**src/rtl/mips_pkg.sv**
```systemverilog
// Shared definitions for the MIPS pipeline memory-access stage.
//   mem_state_t : control FSM states of mem_stage
//   SZ_*        : encodings of the mem_size field (2'b11 is reserved and is
//                 handled like a word access)
package mips_pkg;

  typedef enum logic [1:0] {
    IDLE = 2'b00,  // can accept an instruction
    REQ  = 2'b01,  // memory request outstanding
    HOLD = 2'b10   // writeback record waiting for out_ready
  } mem_state_t;

  localparam logic [1:0] SZ_BYTE = 2'b00;
  localparam logic [1:0] SZ_HALF = 2'b01;
  localparam logic [1:0] SZ_WORD = 2'b10;

endpackage

```
**src/rtl/lsu_align.sv**
```systemverilog
// Combinational lane logic for big-endian byte/half/word accesses.
//   addr_lo    : address bits [1:0]
//   size       : access size (SZ_BYTE / SZ_HALF / SZ_WORD, 2'b11 acts as word)
//   is_signed  : sign-extend the loaded lane
//   store_data : raw store operand
//   rdata      : raw memory read word
//   be         : byte enables, bit 3 covers [31:24]
//   wdata      : store data replicated across the lanes
//   load_data  : selected lane, zero/sign extended to 32 bits
//   misalign   : half at odd address or word at non-multiple-of-4 address
module lsu_align
  import mips_pkg::*;
(
  input  logic [1:0]  addr_lo,
  input  logic [1:0]  size,
  input  logic        is_signed,
  input  logic [31:0] store_data,
  input  logic [31:0] rdata,
  output logic [3:0]  be,
  output logic [31:0] wdata,
  output logic [31:0] load_data,
  output logic        misalign
);

  logic [7:0]  lane8;
  logic [15:0] lane16;

  always_comb begin
    be        = 4'b1111;
    wdata     = store_data;
    load_data = rdata;
    misalign  = 1'b0;
    lane8     = 8'h00;
    lane16    = 16'h0000;
    case (size)
      SZ_BYTE: begin
        // Offset 0 is the most significant byte.
        be    = 4'b1000 >> addr_lo;
        wdata = {4{store_data[7:0]}};
        case (addr_lo)
          2'd0:    lane8 = rdata[31:24];
          2'd1:    lane8 = rdata[23:16];
          2'd2:    lane8 = rdata[15:8];
          default: lane8 = rdata[7:0];
        endcase
        load_data = is_signed ? {{24{lane8[7]}}, lane8} : {24'h000000, lane8};
      end
      SZ_HALF: begin
        be       = addr_lo[1] ? 4'b0011 : 4'b1100;
        wdata    = {2{store_data[15:0]}};
        lane16   = addr_lo[1] ? rdata[15:0] : rdata[31:16];
        load_data = is_signed ? {{16{lane16[15]}}, lane16} : {16'h0000, lane16};
        misalign = addr_lo[0];
      end
      default: begin
        misalign = (addr_lo != 2'b00);
      end
    endcase
  end

endmodule

```
**src/rtl/mem_stage.sv**
```systemverilog
// MIPS pipeline memory-access stage.
// Takes the ALU result as effective address and rt as store data, runs a
// load/store over a request/acknowledge data-memory port and presents a
// registered writeback record. Non-memory instructions pass through with one
// cycle of latency.
//   clk, rst                 : clock, asynchronous active-high reset
//   in_valid/in_ready        : handshake from the execute stage
//   alu_result, rt           : address (or pass-through value), store data
//   mem_read/mem_write       : load/store (both high is treated as a store)
//   mem_size, mem_signed     : access size, sign-extend on load
//   reg_write, wb_reg_in     : register write enable and destination
//   dmem_*                   : data memory port (ack with same-cycle rdata)
//   out_valid/out_ready      : handshake to the writeback stage
//   wb_data, wb_reg, wb_en   : writeback record
//   exc_misalign             : misaligned access flag, qualified by out_valid
module mem_stage
  import mips_pkg::*;
(
  input  logic        clk,
  input  logic        rst,
  input  logic        in_valid,
  output logic        in_ready,
  input  logic [31:0] alu_result,
  input  logic [31:0] rt,
  input  logic        mem_read,
  input  logic        mem_write,
  input  logic [1:0]  mem_size,
  input  logic        mem_signed,
  input  logic        reg_write,
  input  logic [4:0]  wb_reg_in,
  output logic        dmem_req,
  output logic        dmem_we,
  output logic [31:0] dmem_addr,
  output logic [31:0] dmem_wdata,
  output logic [3:0]  dmem_be,
  input  logic        dmem_ack,
  input  logic [31:0] dmem_rdata,
  output logic        out_valid,
  input  logic        out_ready,
  output logic [31:0] wb_data,
  output logic [4:0]  wb_reg,
  output logic        wb_en,
  output logic        exc_misalign
);

  mem_state_t  state_reg, state_next;

  // Instruction fields latched at accept, used when the ack arrives.
  logic [1:0]  off_reg;
  logic [1:0]  size_reg;
  logic        signed_reg;
  logic        store_reg;
  logic        reg_write_reg;
  logic [4:0]  dest_reg;

  logic        accept;
  logic        is_mem;
  logic        in_req;
  logic [1:0]  al_off;
  logic [1:0]  al_size;
  logic        al_signed;
  logic [3:0]  al_be;
  logic [31:0] al_wdata;
  logic [31:0] al_load;
  logic        al_misalign;

  assign in_ready = !rst && (state_reg == IDLE) && (!out_valid || out_ready);
  assign accept   = in_valid && in_ready;
  assign is_mem   = mem_read || mem_write;
  assign in_req   = (state_reg == REQ);

  // One aligner serves both phases: in IDLE it sees the incoming instruction
  // (enables, store data, misalign); in REQ it sees the latched fields so the
  // returning read data is extracted with the original size and offset.
  assign al_off    = in_req ? off_reg    : alu_result[1:0];
  assign al_size   = in_req ? size_reg   : mem_size;
  assign al_signed = in_req ? signed_reg : mem_signed;

  lsu_align u_align (
    .addr_lo    (al_off),
    .size       (al_size),
    .is_signed  (al_signed),
    .store_data (rt),
    .rdata      (dmem_rdata),
    .be         (al_be),
    .wdata      (al_wdata),
    .load_data  (al_load),
    .misalign   (al_misalign)
  );

  always_ff @(posedge clk or posedge rst) begin
    if (rst) state_reg <= IDLE;
    else     state_reg <= state_next;
  end

  always_comb begin
    state_next = state_reg;
    case (state_reg)
      IDLE: begin
        if (accept && is_mem && !al_misalign)
          state_next = REQ;
        else if (!accept && out_valid && !out_ready)
          // Pass-through record not drained: park until out_ready.
          state_next = HOLD;
      end
      REQ:  if (dmem_ack)  state_next = HOLD;
      HOLD: if (out_ready) state_next = IDLE;
      default: state_next = IDLE;
    endcase
  end

  always_ff @(posedge clk or posedge rst) begin
    if (rst) begin
      dmem_req      <= 1'b0;
      dmem_we       <= 1'b0;
      dmem_addr     <= 32'h0;
      dmem_wdata    <= 32'h0;
      dmem_be       <= 4'h0;
      out_valid     <= 1'b0;
      wb_data       <= 32'h0;
      wb_reg        <= 5'd0;
      wb_en         <= 1'b0;
      exc_misalign  <= 1'b0;
      off_reg       <= 2'b00;
      size_reg      <= SZ_BYTE;
      signed_reg    <= 1'b0;
      store_reg     <= 1'b0;
      reg_write_reg <= 1'b0;
      dest_reg      <= 5'd0;
    end else begin
      if (out_valid && out_ready)
        out_valid <= 1'b0;

      if (accept) begin
        off_reg       <= alu_result[1:0];
        size_reg      <= mem_size;
        signed_reg    <= mem_signed;
        store_reg     <= mem_write;
        reg_write_reg <= reg_write;
        dest_reg      <= wb_reg_in;
        if (is_mem && !al_misalign) begin
          dmem_req   <= 1'b1;
          dmem_we    <= mem_write;
          dmem_addr  <= {alu_result[31:2], 2'b00};
          dmem_wdata <= al_wdata;
          dmem_be    <= al_be;
        end else begin
          // Pass-through or misaligned access: record ready next cycle.
          out_valid    <= 1'b1;
          wb_data      <= alu_result;
          wb_reg       <= wb_reg_in;
          wb_en        <= reg_write && !is_mem;
          exc_misalign <= is_mem;
        end
      end

      if (in_req && dmem_ack) begin
        dmem_req     <= 1'b0;
        dmem_we      <= 1'b0;
        dmem_be      <= 4'h0;
        out_valid    <= 1'b1;
        wb_reg       <= dest_reg;
        exc_misalign <= 1'b0;
        if (store_reg) begin
          wb_en <= 1'b0;
        end else begin
          wb_data <= al_load;
          wb_en   <= reg_write_reg;
        end
      end
    end
  end

endmodule

```
**config.mk**
```make
export PLATFORM = ihp-sg13g2
export DESIGN_NAME = mem_stage
export DESIGN_NICKNAME = d
export VERILOG_FILES = /design/src/rtl/mips_pkg.sv /design/src/rtl/lsu_align.sv /design/src/rtl/mem_stage.sv
export SDC_FILE = /design/constraint.sdc
export NUM_CORES = 1
export LEC_CHECK = 0
export BUFFER_PORTS_ARGS = -buffer_cell sg13g2_buf_2
export CORE_ASPECT_RATIO = 1.25
export CORE_MARGIN = 20
export CORE_UTILIZATION = 25
export CTS_CLUSTER_DIAMETER = 40
export DETAILED_ROUTE_END_ITERATION = 12
export HOLD_SLACK_MARGIN = 0.02
export REMOVE_ABC_BUFFERS = 1
export SLEW_MARGIN = 10
export SYNTH_ARGS = -nofsm -noshare
export SYNTH_HDL_FRONTEND = slang
export SYNTH_SLANG_ARGS = --single-unit
```
**constraint.sdc**
```tcl
create_clock -name clk -period 3.2 [get_ports clk]
set_input_delay 0.64 -clock clk [delete_from_list [all_inputs] [get_ports clk]]
set_output_delay 0.64 -clock clk [all_outputs]
set_load 0.02 [all_outputs]
```
## Word level (Yosys, flattened, before mapping)

Index checks and enable logic that the tools add are counted.

- Logic and storage cells: 100
- Output and inout bits: 111
- Register bits: 122
- Bits of input ports: 112

- Reductions and logical operators: 29
- Multiplexer cells: 44
- Shift-type cells: 1
- Equal/unequal tests: 9

Operator list:

| cell | number |
|---|---|
| two-way mux 32 bit | 6 |
| one-hot mux 32 bit (2 select lines) | 2 |
| one-hot mux 8 bit (3 select lines) | 1 |
| two-way mux 1 bit | 18 |
| two-way mux 16 bit | 1 |
| two-way mux 4 bit | 4 |
| two-way mux 5 bit | 3 |
| two-way mux 2 bit | 6 |
| logical AND 1 bit | 11 |
| one-hot mux 4 bit (2 select lines) | 1 |
| == test 2 x 1 -> 1 bit, second input constant | 3 |
| logical NOT 1 bit | 6 |
| logical NOT 2 bit | 3 |
| one-hot mux 2 bit (3 select lines) | 1 |
| AND reduction 2 bit | 3 |
| nonzero test 2 bit | 3 |
| == test 2 bit, second input constant | 2 |
| != test 2 bit, second input constant | 2 |
| >> shifter 4 x 2 -> 4 bit, first input constant | 1 |
| != test 3 x 1 -> 1 bit, second input constant | 1 |
| AND reduction 3 bit | 1 |
| logical OR 1 bit | 2 |
| != test 2 x 1 -> 1 bit, second input constant | 1 |
| one-hot mux 1 bit (2 select lines) | 1 |

## Logic depth before layout (Yosys ltp)

Gate-level depths: netlist of run 1.

- Word-level depth: 10
- Mapped depth: 11
- Mapped depth without buffers: 6

## By module

A second synthesis of run 1 with hierarchy kept.

- Cell total of the unflattened synthesis: 672
- Area, all modules: 12331.8 µm²

By module, submodules not included:

| module | cells each | seq. area each (µm²) | area each (µm²) | times used |
|---|---|---|---|---|
| mem_stage | 477 | 5976.6 | 10374.6 | 1 |
| lsu_align | 195 | 0.0 | 1957.2 | 1 |

## Worst setup path after synthesis of run 1

Ideal clock, no wire load.

- Path kind: input to register
- Start point: input port out_ready
- End point: register dmem_addr[15]
- Setup time: 0.119 ns
- Stages on the path: 8
- Buffers on the path: 3
- Arrival time: 1.735 ns
- Slack: 1.346 ns
- Cell sequence: nor2b_1 -> nor4_1 -> nand2_1 -> buf_1 -> nand2b_1 -> buf_2 -> buf_4 -> mux2_1

- Longest elaborated chain between the ends: 4

RTL lines:

| item | line | source |
|---|---|---|
| start: declaration | mem_stage.sv:39 | `input logic out_ready,` |
| logical OR 1 bit | mem_stage.sv:67 | `assign in_ready = !rst && (state_reg == IDLE) && (!out_valid \|\| out_ready);` |
| logical AND 1 bit | mem_stage.sv:67 |  |
| named net in_ready | mem_stage.sv:22 | `output logic in_ready,` |
| logical AND 1 bit | mem_stage.sv:68 | `assign accept = in_valid && in_ready;` |
| AND reduction 2 bit (no line) | n/a |  |
| end signal: assignment | mem_stage.sv:144 | `dmem_addr <= {alu_result[31:2], 2'b00};` |
| end: declaration | mem_stage.sv:33 | `output logic [31:0] dmem_addr,` |

The timed path passes the listed nets, and every way through them passes these cells.
A chain may end at the register's enable or synchronous reset.

## Worst setup path in the final report of run 1

- Start point: register state_reg[0]
- End point: register wb_data[28]

- Longest elaborated chain between the ends: 10

RTL lines:

| item | line | source |
|---|---|---|
| start: declaration | mem_stage.sv:46 | `mem_state_t state_reg, state_next;` |
| start signal: assignment | mem_stage.sv:93 | `else state_reg <= state_next;` |
| == test 2 x 1 -> 1 bit | mem_stage.sv:70 | `assign in_req = (state_reg == REQ);` |
| two-way mux 2 bit, on equally long branches | mem_stage.sv:76, mem_stage.sv:75 |  |
| == test 2 x 1 -> 1 bit, or another cell as far along | n/a |  |
| one-hot mux 1 bit (2 select lines) | lsu_align.sv:35 | `case (size)` |
| logical NOT 1 bit | mem_stage.sv:141 | `if (is_mem && !al_misalign) begin` |
| logical AND 1 bit | mem_stage.sv:141 |  |
| two-way mux 32 bit | mem_stage.sv:141 |  |
| two-way mux 32 bit | mem_stage.sv:134 | `if (accept) begin` |
| two-way mux 32 bit | mem_stage.sv:164 | `if (store_reg) begin` |
| two-way mux 32 bit * | mem_stage.sv:157 | `if (in_req && dmem_ack) begin` |
| end signal: assignment | mem_stage.sv:150 | `wb_data <= alu_result;` |
| end signal: assignment | mem_stage.sv:167 | `wb_data <= al_load;` |
| end: declaration | mem_stage.sv:40 | `output logic [31:0] wb_data,` |

Every way passes the cells marked *; elsewhere a longest branch is shown, timed or not.

==> reports/metrics.yaml, run 1 <==
status:
  status: "finished, violations left"
  violations: "fanout limit"
finish:
  reg.largest.list: "dmem_wdata (32), wb_data (32), dmem_addr (30)"
  final_area_mm2: 0.0143
  nets: 990
  diodes: 0
  multi_input_area_mm2: 0.00402
  drive_gt1_share_pct: 31.1
  n_fill_cell: 2741
  register_area_mm2: 0.00598
  utilization_pct: 34.1
  synthToLayoutAreaGrowth_pct: 33.5
route:
  ant_nets: 0
  drt_iter0_drc: 330
  route.detailed.drc: 0
  wirelength_um: 32000
  drt_first_pass_iters: 5
  num_vias: 5376
  routedWlPerCell_um: 36.3
  viasPerCell: 6.10
placement:
  placed_area_mm2: 0.0128
  io_buffers: 220
  dp_hpwl_um: 26100
  gp_congestion: 0.559
pwr:
  p_per_area_mw_per_mm2: 499
  internal_power_mw: 5.27
  switching_power_mw: 1.87
  leakage_nw: 1820
  swShare_pct: 26.2
  seq_power_share_pct: 46.4
  ir_drop_mv: 5.01
  comb_power_share_pct: 24.3
  clkPwrFrac_pct: 29.3
synthesis:
  synth_area_mm2: 0.0107
  yosys_register_bits: 122
  ys_warn_count: 1
  yosysSeqAreaShare_pct: 55.8
  ys_top_cells_by_area: "dfrbpq_1 (56%), mux2_1 (9.8%), a221oi_1 (6.1%)"
  ys_types: 25
  netlist_instances: 583
  synth_top_area_share_pct: 55.8
  synthTopCellsByCount: "dfrbpq_1 (122), o21ai_1 (71), nand2_1 (61), mux2_1 (58), a221oi_1 (45)"
  synth_top_area_cell: "dfrbpq_1"
  ys.flop_type: "dfrbpq_1"
  synth_most_common_cell: "dfrbpq_1"
  syn_avg_cell_area_um2: 18.4
cts:
  ctsRootBufferMaster: "buf_8"
  cts_tree: "done"
  cts_resized: 0
  clock_sinks: 122
  postCtsHoldBufs: 0
  clk_path_buf_depth: 3
  clk_latency_ns: 0.37
  cts_setup_buffers: 0
  cts_buffers: 49
  cts_htree_levels: 5
  cts.clk_slew.worst_paths_ns: 0.02
sta:
  worst_pin_slew_ns: 0.457
  clock_skew_ns: 0.0105
  slew_viol_final: 0
  fin_crit_sh_pct: 65.7
  grt_setup_unrepaired: "no"
  finalSetupViolations: 0
  period_minus_slack_ns: 2.10
  drv_fanout: 1
  fmaxAchievable_ghz: 0.476
  max-slew-margin-rel_pct: 81.8
  fin_hold_ws_ns: 0.280
  hold_viol: 0
floorplanning:
  dieArea_mm2: 0.0611
  die_y_um: 271
  nWellTaps: 0
  die_w_um: 225
  num_rows: 60
  coreArea_mm2: 0.0419
  pin_count: 223
  start_util_pct: 25.6
global_route:
  grt_pass1_vias: 5603
  antenna_found_initial: 0
  grt_overflow_total: 0
  grt_pass1_wl_um: 45600
  grt_usage_pct: 6.90
  grt_max_degree: 17
min_path:
  holdCritPathClass: "flop to flop"
  min_from: "dmem_addr[29]"
worst_setup_path:
  arrival_ns: 2.33
  timing.rr.end: "wb_data[28]"
  cp-startpoint: "state_reg[0]"
  crit_type: "flop to flop"
  start_kind: "flop"
  critPathCaptureType: "flop"
  cp_max_fo: 8
  timing.rr.start: "state_reg[0]"
  crit_required_ns: 3.43
  worst-r2r-cell-count: 8
  endpoint: "wb_data[28]"
  r2r_slack_ns: 1.10
run:
  maxCapViolCount: 0
final cells by class:
type,instances,share of cell area [%]
sequential,122,41.8
tie,2,0.101
clock buffer,49,10.5
multi-input combinational,368,28.1
clock inverter,6,0.228
timing repair buffer,293,17.7
inverter,42,1.60
metal layers:
| layer | part of all wire (%) | GRT usage (%) | wire length, um | vias up |
|---|---|---|---|---|
| Metal2 | 52 | 16.9 | 16700 | 2513 |
| Metal3 | 46 | 11.3 | 14700 | 118 |
| Metal4 | 2.1 | 0 | 669 | 0 |
| Metal5 | 0 | 0 | 0 | - |
| Metal1 | - | - | - | 2745 |
worst min path at each step:
stage | to | slack [ns] | cells after the start
2_1_floorplan | store_reg | 0.27 | 2
3_3_place_gp | dmem_addr[29] | 0.27 | 2
3_5_place_dp | dmem_addr[29] | 0.27 | 2
4_1_cts | dmem_addr[29] | 0.28 | 2
5_1_grt | dmem_wdata[25] | 0.29 | 2
6_report | dmem_addr[29] | 0.28 | 2
cell usage in the layout, fill, tap and decap left out, types with 6 or more instances in the layout:
| cell | n |
|---|---|
| a21oi_1 | 14 |
| a221oi_1 | 45 |
| a22oi_1 | 12 |
| and2_1 | 16 |
| buf_1 | 71 |
| buf_16 | 16 |
| buf_2 | 222 |
| buf_8 | 33 |
| dfrbpq_1 | 122 |
| inv_1 | 48 |
| mux2_1 | 58 |
| nand2_1 | 61 |
| nand2b_1 | 6 |
| nand3_1 | 13 |
| nor2_1 | 24 |
| nor2b_1 | 6 |
| nor3_1 | 33 |
| o21ai_1 | 71 |
metrics by stage:
step,power [mW],std cells,TNS [ns],setup WS [ns]
floorplan,4.25,534,-44.46,-0.566
detailed placement,5.09,827,0,0.779
global placement,5.06,827,0,0.845
CTS,7.20,882,0,1.08
finish,7.14,882,0,1.10
global route,7.47,882,0,0.916
power groups by stage:
stage	sequential [mW]	clock [mW]	combinational, mW
finish	3.31	2.09	1.74
global route	3.38	2.20	1.89
CTS	3.32	2.11	1.77
detailed placement	3.32	0	1.76
global placement	3.32	0	1.74
floorplan	3.64	0	0.606
worst max-delay path: stages (launching register included):
cell and delay, ns:
dfrbpq_1 0.21, nand2b_1 0.23, buf_1 0.22, mux2_1 0.30, mux4_1 0.21, a21oi_2 0.22, and2_1 0.21, buf_1 0.23
a221oi_1 0.12
cell families after synthesis:
group / share of synthesized area (%)
other cells: 0.0678
compound gates: 14.6
buf+inv: 6.64
simple gates: 12.7
mux: 10.2
flops: 55.8
(Power assumes the default switching activity.)
==> run 2: changes to the inputs <==
==> constraint.sdc (replaced) <==
create_clock -name clk -period 2 [get_ports clk]
set_input_delay 0.4 -clock clk [delete_from_list [all_inputs] [get_ports clk]]
set_output_delay 0.4 -clock clk [all_outputs]
set_load 0.02 [all_outputs]
==> reports/metrics.yaml, run 2 (same netlist as run 1, synthesis figures left out) <==
status:
  status: "finished, violations left"  # unchanged
  violations: "fanout limit"  # unchanged
cts:
  ctsRootBufferMaster: "buf_8"  # unchanged
  cts_tree: "done"  # unchanged
  cts_setup_buffers: 0  # unchanged
  cts.clk_slew.worst_paths_ns: 0.03  # was 0.02 ns
  clock_sinks: 122  # unchanged
  cts_buffers: 49  # unchanged
  cts_htree_levels: 5  # unchanged
  clk_latency_ns: 0.37  # about the same
  clk_path_buf_depth: 3  # unchanged
finish:
  drive_gt1_share_pct: 31.9  # was 31.1%
  nets: 1017  # was 990
  final_common_cell: "buf_2"  # unchanged
  reg.largest.list: "dmem_wdata (32), wb_data (32), dmem_addr (30)"  # unchanged
  diodes: 0  # unchanged
  mostFrequentLayoutCells: "buf_2 (228), dfrbpq_1 (122), buf_1 (83), o21ai_1 (71), nand2_1 (61)"  # was buf_2 (222), dfrbpq_1 (122), o21ai_1 (71), buf_1 (71), nand2_1 (61)
  synthToLayoutAreaGrowth_pct: 36.4  # was 33.5%
  utilization_pct: 34.9  # was 34.1%
global_route:
  grt_pass1_vias: 5794  # was 5603
  grt_max_degree: 17  # unchanged
  antenna_found_initial: 0  # unchanged
  grt_usage_pct: 7.02  # was 6.90%
  grt_overflow_total: 0  # unchanged
  grt_pass1_wl_um: 46400  # was 45600 um
worst_setup_path:
  cp.buffers_inverters: 1  # was 2
  crit_family: "compound AO/OA/AOI/OAI gates"  # was multiplexers
  cp_max_fo: 8  # unchanged
  path_cells: "nand2b_1, buf_1, mux2_1, nand2_1, a21oi_1, a221oi_1, a221oi_1"  # was nand2b_1, buf_1, mux2_1, mux4_1, a21oi_2, and2_1, buf_1, a221oi_1
  critPathCaptureType: "flop"  # unchanged
  crit_type: "flop to flop"  # unchanged
  start_kind: "flop"  # unchanged
  arrival_ns: 2.01  # was 2.33 ns
  worst_path_max_delay_cell: "a21oi_1"  # was mux2_1
  crit_required_ns: 2.23  # was 3.43 ns
  cp_common_cell: "a221oi_1"  # was buf_1
  crit_path_max_incr_delay_ns: 0.33  # was 0.30 ns
placement:
  gp_congestion: 0.555  # was 0.559
  dp_hpwl_um: 26200  # was 26100 um
  io_buffers: 220  # unchanged
sta:
  worst_pin_slew_ns: 0.386  # was 0.457 ns
  drv_fanout: 1  # unchanged
  clock_skew_ns: 0.00552  # was 0.0105 ns
  grt_setup_unrepaired: "no"  # unchanged
  fin_hold_ws_ns: 0.195  # was 0.280 ns
  fin_crit_sh_pct: 88.9  # was 65.7%
  period_minus_slack_ns: 1.78  # was 2.10 ns
  max-slew-margin-rel_pct: 84.6  # was 81.8%
  fmaxAchievable_ghz: 0.563  # was 0.476 GHz
  slew_viol_final: 0  # unchanged
  finalSetupViolations: 0  # unchanged
  hold_viol: 0  # unchanged
route:
  dr_wl_metal3_um: 14800  # was 14700 um
  num_vias: 5489  # was 5376
  metal4WireLength_um: 1010  # was 669 um
  wirelength_um: 32400  # was 32000 um
  drt_first_pass_iters: 4  # was 5
  routedWlPerCell_um: 35.7  # was 36.3 um
  ant_nets: 0  # unchanged
  route.detailed.drc: 0  # unchanged
  viasPerCell: 6.04  # was 6.10
  wl_metal2_um: 16600  # was 16700 um
  drt_iter0_drc: 333  # was 330
floorplanning:
  start_util_pct: 25.6  # unchanged
  die_y_um: 271  # unchanged
  num_rows: 60  # unchanged
  die_w_um: 225  # unchanged
  pin_count: 223  # unchanged
  nWellTaps: 0  # unchanged
  dieArea_mm2: 0.0611  # unchanged
  coreArea_mm2: 0.0419  # unchanged
pwr:
  ir_drop_mv: 12.4  # was 5.01 mV
  leakage_nw: 1810  # was 1820 nW
  p_per_area_mw_per_mm2: 785  # was 499 mW/mm^2
  finalPower_mw: 11.5  # was 7.14 mW
run:
  maxCapViolCount: 0  # unchanged
min_path:
  holdCritPathClass: "input port to flop"  # was flop to flop
-- run 2: cell count changes in the layout (fill, tap and decap cells not counted), sizes merged --
cell / change
buf: +27
-- run 2: repair_timing --
action	4_1_cts	5_1_grt
hold buffers	0	0
resized for setup	0	1
endpoints found under the setup margin	0	3
-- run 2: worst paths after layout --
path,from,end,slack [ns],cells past startpoint
worst max-delay path,state_reg[1],wb_data[4],0.22,7
worst min-delay path,dmem_ack,state_reg[0],0.19,2
worst max register to register,state_reg[1],wb_data[4],0.22,7
worst min register to register,dmem_addr[30],dmem_addr[30],0.28,2
max in group asynchronous,rst,dmem_addr[28],1.00,4
min in group asynchronous,rst,dmem_be[3],0.63,3
-- run 2: final cells by class --
type	instances	area, um^2
multi-input combinational	368	4020
clock inverter	6	32.7
inverter	42	229
fill	2710	27300
timing repair buffer	320	2840
tie	2	14.5
sequential	122	5980
clock buffer	49	1500
-- run 2: layer usage --
| layer | global-route usage (%) | part of all wire [%] | vias to the layer above |
|---|---|---|---|
| Metal1 | - | - | 2803 |
| Metal2 | 17.0 | 51 | 2540 |
| Metal5 | 0 | 0 | - |
| Metal3 | 11.5 | 46 | 146 |
| Metal4 | 0.289 | 3.1 | 0 |
-- run 2: metrics by stage --
step,setup slack [ns],area [um^2],TNS (ns),std cells
global route,0.0479,14600,0,909
CTS,0.152,14600,0,909
floorplan,-1.53,10200,-231.22,534
detailed placement,0.104,13100,0,854
global placement,0.225,13100,0,854
finish,0.223,14600,0,909
-- run 2: report_power, final --
group / total (mW) / switching [mW] / internal, mW
clock: 3.34 / 0.966 / 2.38
combinational: 2.82 / 1.60 / 1.22
sequential: 5.31 / 0.430 / 4.88
-- run 2: worst register-to-register path: cells and delay by family (launching register included) --
family,cells,stage delay (ns)
buffers and inverters,1,0.18
AOI/OAI and AO/OA,3,0.66
muxes,1,0.32
and+or+nand+nor,2,0.29
DFF,1,0.19
==> run 3: changes to the inputs <==
--- a/config.mk
+++ b/config.mk
@@ -12,6 +12,7 @@
 export CTS_CLUSTER_DIAMETER = 40
 export DETAILED_ROUTE_END_ITERATION = 12
 export HOLD_SLACK_MARGIN = 0.02
+export PLACE_DENSITY = 0.52
 export REMOVE_ABC_BUFFERS = 1
 export SLEW_MARGIN = 10
 export SYNTH_ARGS = -nofsm -noshare
==> reports/metrics.yaml, run 3 (same netlist as run 1, synthesis figures left out) <==
global_route:
  grt_pass1_vias: 5645  # was 5794
  antenna_found_initial: 0  # unchanged
  grt_overflow_total: 0  # unchanged
  grt_usage_pct: 6.98  # was 7.02%
  grt_max_degree: 17  # unchanged
  grt_pass1_wl_um: 45900  # was 46400 um
worst_setup_path:
  crit_required_ns: 2.23  # about the same
  start_kind: "flop"  # unchanged
  cp_max_fo: 8  # unchanged
  crit_type: "flop to flop"  # unchanged
  critPathCaptureType: "flop"  # unchanged
  arrival_ns: 1.94  # was 2.01 ns
sta:
  slew_viol_final: 0  # unchanged
  worst_pin_slew_ns: 0.279  # was 0.386 ns
  finalSetupViolations: 0  # unchanged
  fin_crit_sh_pct: 85.8  # was 88.9%
  max-slew-margin-rel_pct: 88.9  # was 84.6%
  fmaxAchievable_ghz: 0.583  # was 0.563 GHz
  drv_fanout: 1  # unchanged
  grt_setup_unrepaired: "no"  # unchanged
  tns_ns: 0  # unchanged
  clock_skew_ns: 0.0135  # was 0.00552 ns
  period_minus_slack_ns: 1.72  # was 1.78 ns
  hold_viol: 0  # unchanged
finish:
  drive_gt1_share_pct: 32.5  # was 31.9%
  final_common_cell: "buf_2"  # unchanged
  diodes: 0  # unchanged
  layout.cells.non_filler: 898  # was 909
  nets: 1006  # was 1017
  n_fill_cell: 2738  # was 2710
  utilization_pct: 34.5  # was 34.9%
  reg.largest.list: "dmem_wdata (32), wb_data (32), dmem_addr (30)"  # unchanged
  synthToLayoutAreaGrowth_pct: 35.2  # was 36.4%
  mostFrequentLayoutCells: "buf_2 (236), dfrbpq_1 (122), o21ai_1 (71), buf_1 (70), nand2_1 (61)"  # was buf_2 (228), dfrbpq_1 (122), buf_1 (83), o21ai_1 (71), nand2_1 (61)
status:
  status: "finished, violations left"  # unchanged
  violations: "fanout limit"  # unchanged
cts:
  clock_sinks: 122  # unchanged
  cts_tree: "done"  # unchanged
  cts_buffers: 49  # unchanged
  cts.clk_slew.worst_paths_ns: 0.02  # was 0.03 ns
  ctsRootBufferMaster: "buf_8"  # unchanged
  cts_htree_levels: 5  # unchanged
  clk_path_buf_depth: 3  # unchanged
  clk_latency_ns: 0.37  # about the same
  cts_setup_buffers: 0  # unchanged
floorplanning:
  dieArea_mm2: 0.0611  # unchanged
  pin_count: 223  # unchanged
  num_rows: 60  # unchanged
  die_w_um: 225  # unchanged
  die_y_um: 271  # unchanged
  coreArea_mm2: 0.0419  # unchanged
  start_util_pct: 25.6  # unchanged
  nWellTaps: 0  # unchanged
route:
  drt_iter0_drc: 233  # was 333
  ant_nets: 0  # unchanged
  routedWlPerCell_um: 36.1  # was 35.7 um
  viasPerCell: 5.90  # was 6.04
  num_vias: 5294  # was 5489
  drt_first_pass_iters: 4  # unchanged
  wirelength_um: 32400  # about the same
  route.detailed.drc: 0  # unchanged
placement:
  io_buffers: 220  # unchanged
  place_inst: 843  # was 854
  dp_hpwl_um: 26200  # about the same
  gp_congestion: 0.552  # was 0.555
pwr:
  ir_drop_mv: 10.7  # was 12.4 mV
  p_per_area_mw_per_mm2: 790  # was 785 mW/mm^2
  leakage_nw: 1810  # about the same
min_path:
  holdCritPathClass: "input port to flop"  # unchanged
run:
  maxCapViolCount: 0  # unchanged
[run 3: cell count changes in the layout (fill, tap and decap cells not counted)]
cell / delta
nor2_1: +1
nand2b_1: -1
nor2_2: -1
buf_1: -13
nand2b_2: +1
buf_2: +8
buf_8: -3
buf_4: -3
[run 3: worst max-delay path, cell delays in order (launching register included)]
cell,delay (ns)
dfrbpq_1,0.20
nand2b_2,0.21
mux2_1,0.25
a221oi_1,0.13
nor2_1,0.20
buf_1,0.23
buf_1,0.20
nor3_1,0.08
a221oi_1,0.09
[run 3: timing repair]
action                     in CTS  in global routing
setup endpoints to repair       0                  8
hold buffers                    0                  0
resized for setup               0                  1
[run 3: per-layer routing]
layer	vias to the layer above	routed length, um	global-route usage (%)	share of wire [%]
Metal1	2784	-	-	-
Metal2	2421	16800	16.7	52
Metal3	87	15100	11.6	46
Metal4	2	557	0.116	1.7
Metal5	-	5	0	0.015
[run 3: power breakdown]
part           internal (mW)  total [mW]  switching, mW
Sequential              4.88        5.28          0.397
Clock                   2.38        3.36          0.978
Combinational           1.20        2.80           1.61
Total                   8.45        11.4           2.98
[run 3: final cells by class]
class	instances	area, um^2	area share, %
Clock buffer	49	1500	10.4
Clock inverter	6	32.7	0.226
Inverter	42	229	1.58
Multi-Input combinational cell	368	4020	27.8
Sequential cell	122	5980	41.3
Tie cell	2	14.5	0.100
Timing Repair Buffer	309	2700	18.7
[run 3: final timing paths]
kind	end	slack, ns	startpoint	cells past startpoint
worst min register to register	dmem_addr[27]	0.28	dmem_addr[27]	2
worst max-delay path	wb_data[16]	0.28	state_reg[1]	8
worst max register to register	wb_data[16]	0.28	state_reg[1]	8
min in group asynchronous	dmem_we	0.55	rst	3
max in group asynchronous	dmem_addr[23]	1.02	rst	5
worst min-delay path	state_reg[0]	0.20	dmem_ack	2
[run 3: per-stage QoR]
step	setup slack [ns]	cell area [um^2]	power (mW)	hold slack, ns
after global routing	0.0726	14500	12.0	0.174
final	0.284	14500	11.4	0.196
after CTS	0.154	14500	11.5	0.175
after detailed placement	0.112	12900	8.17	0.277
after floorplan	-1.53	10200	6.80	0.273
after global placement	0.106	12900	8.15	0.271
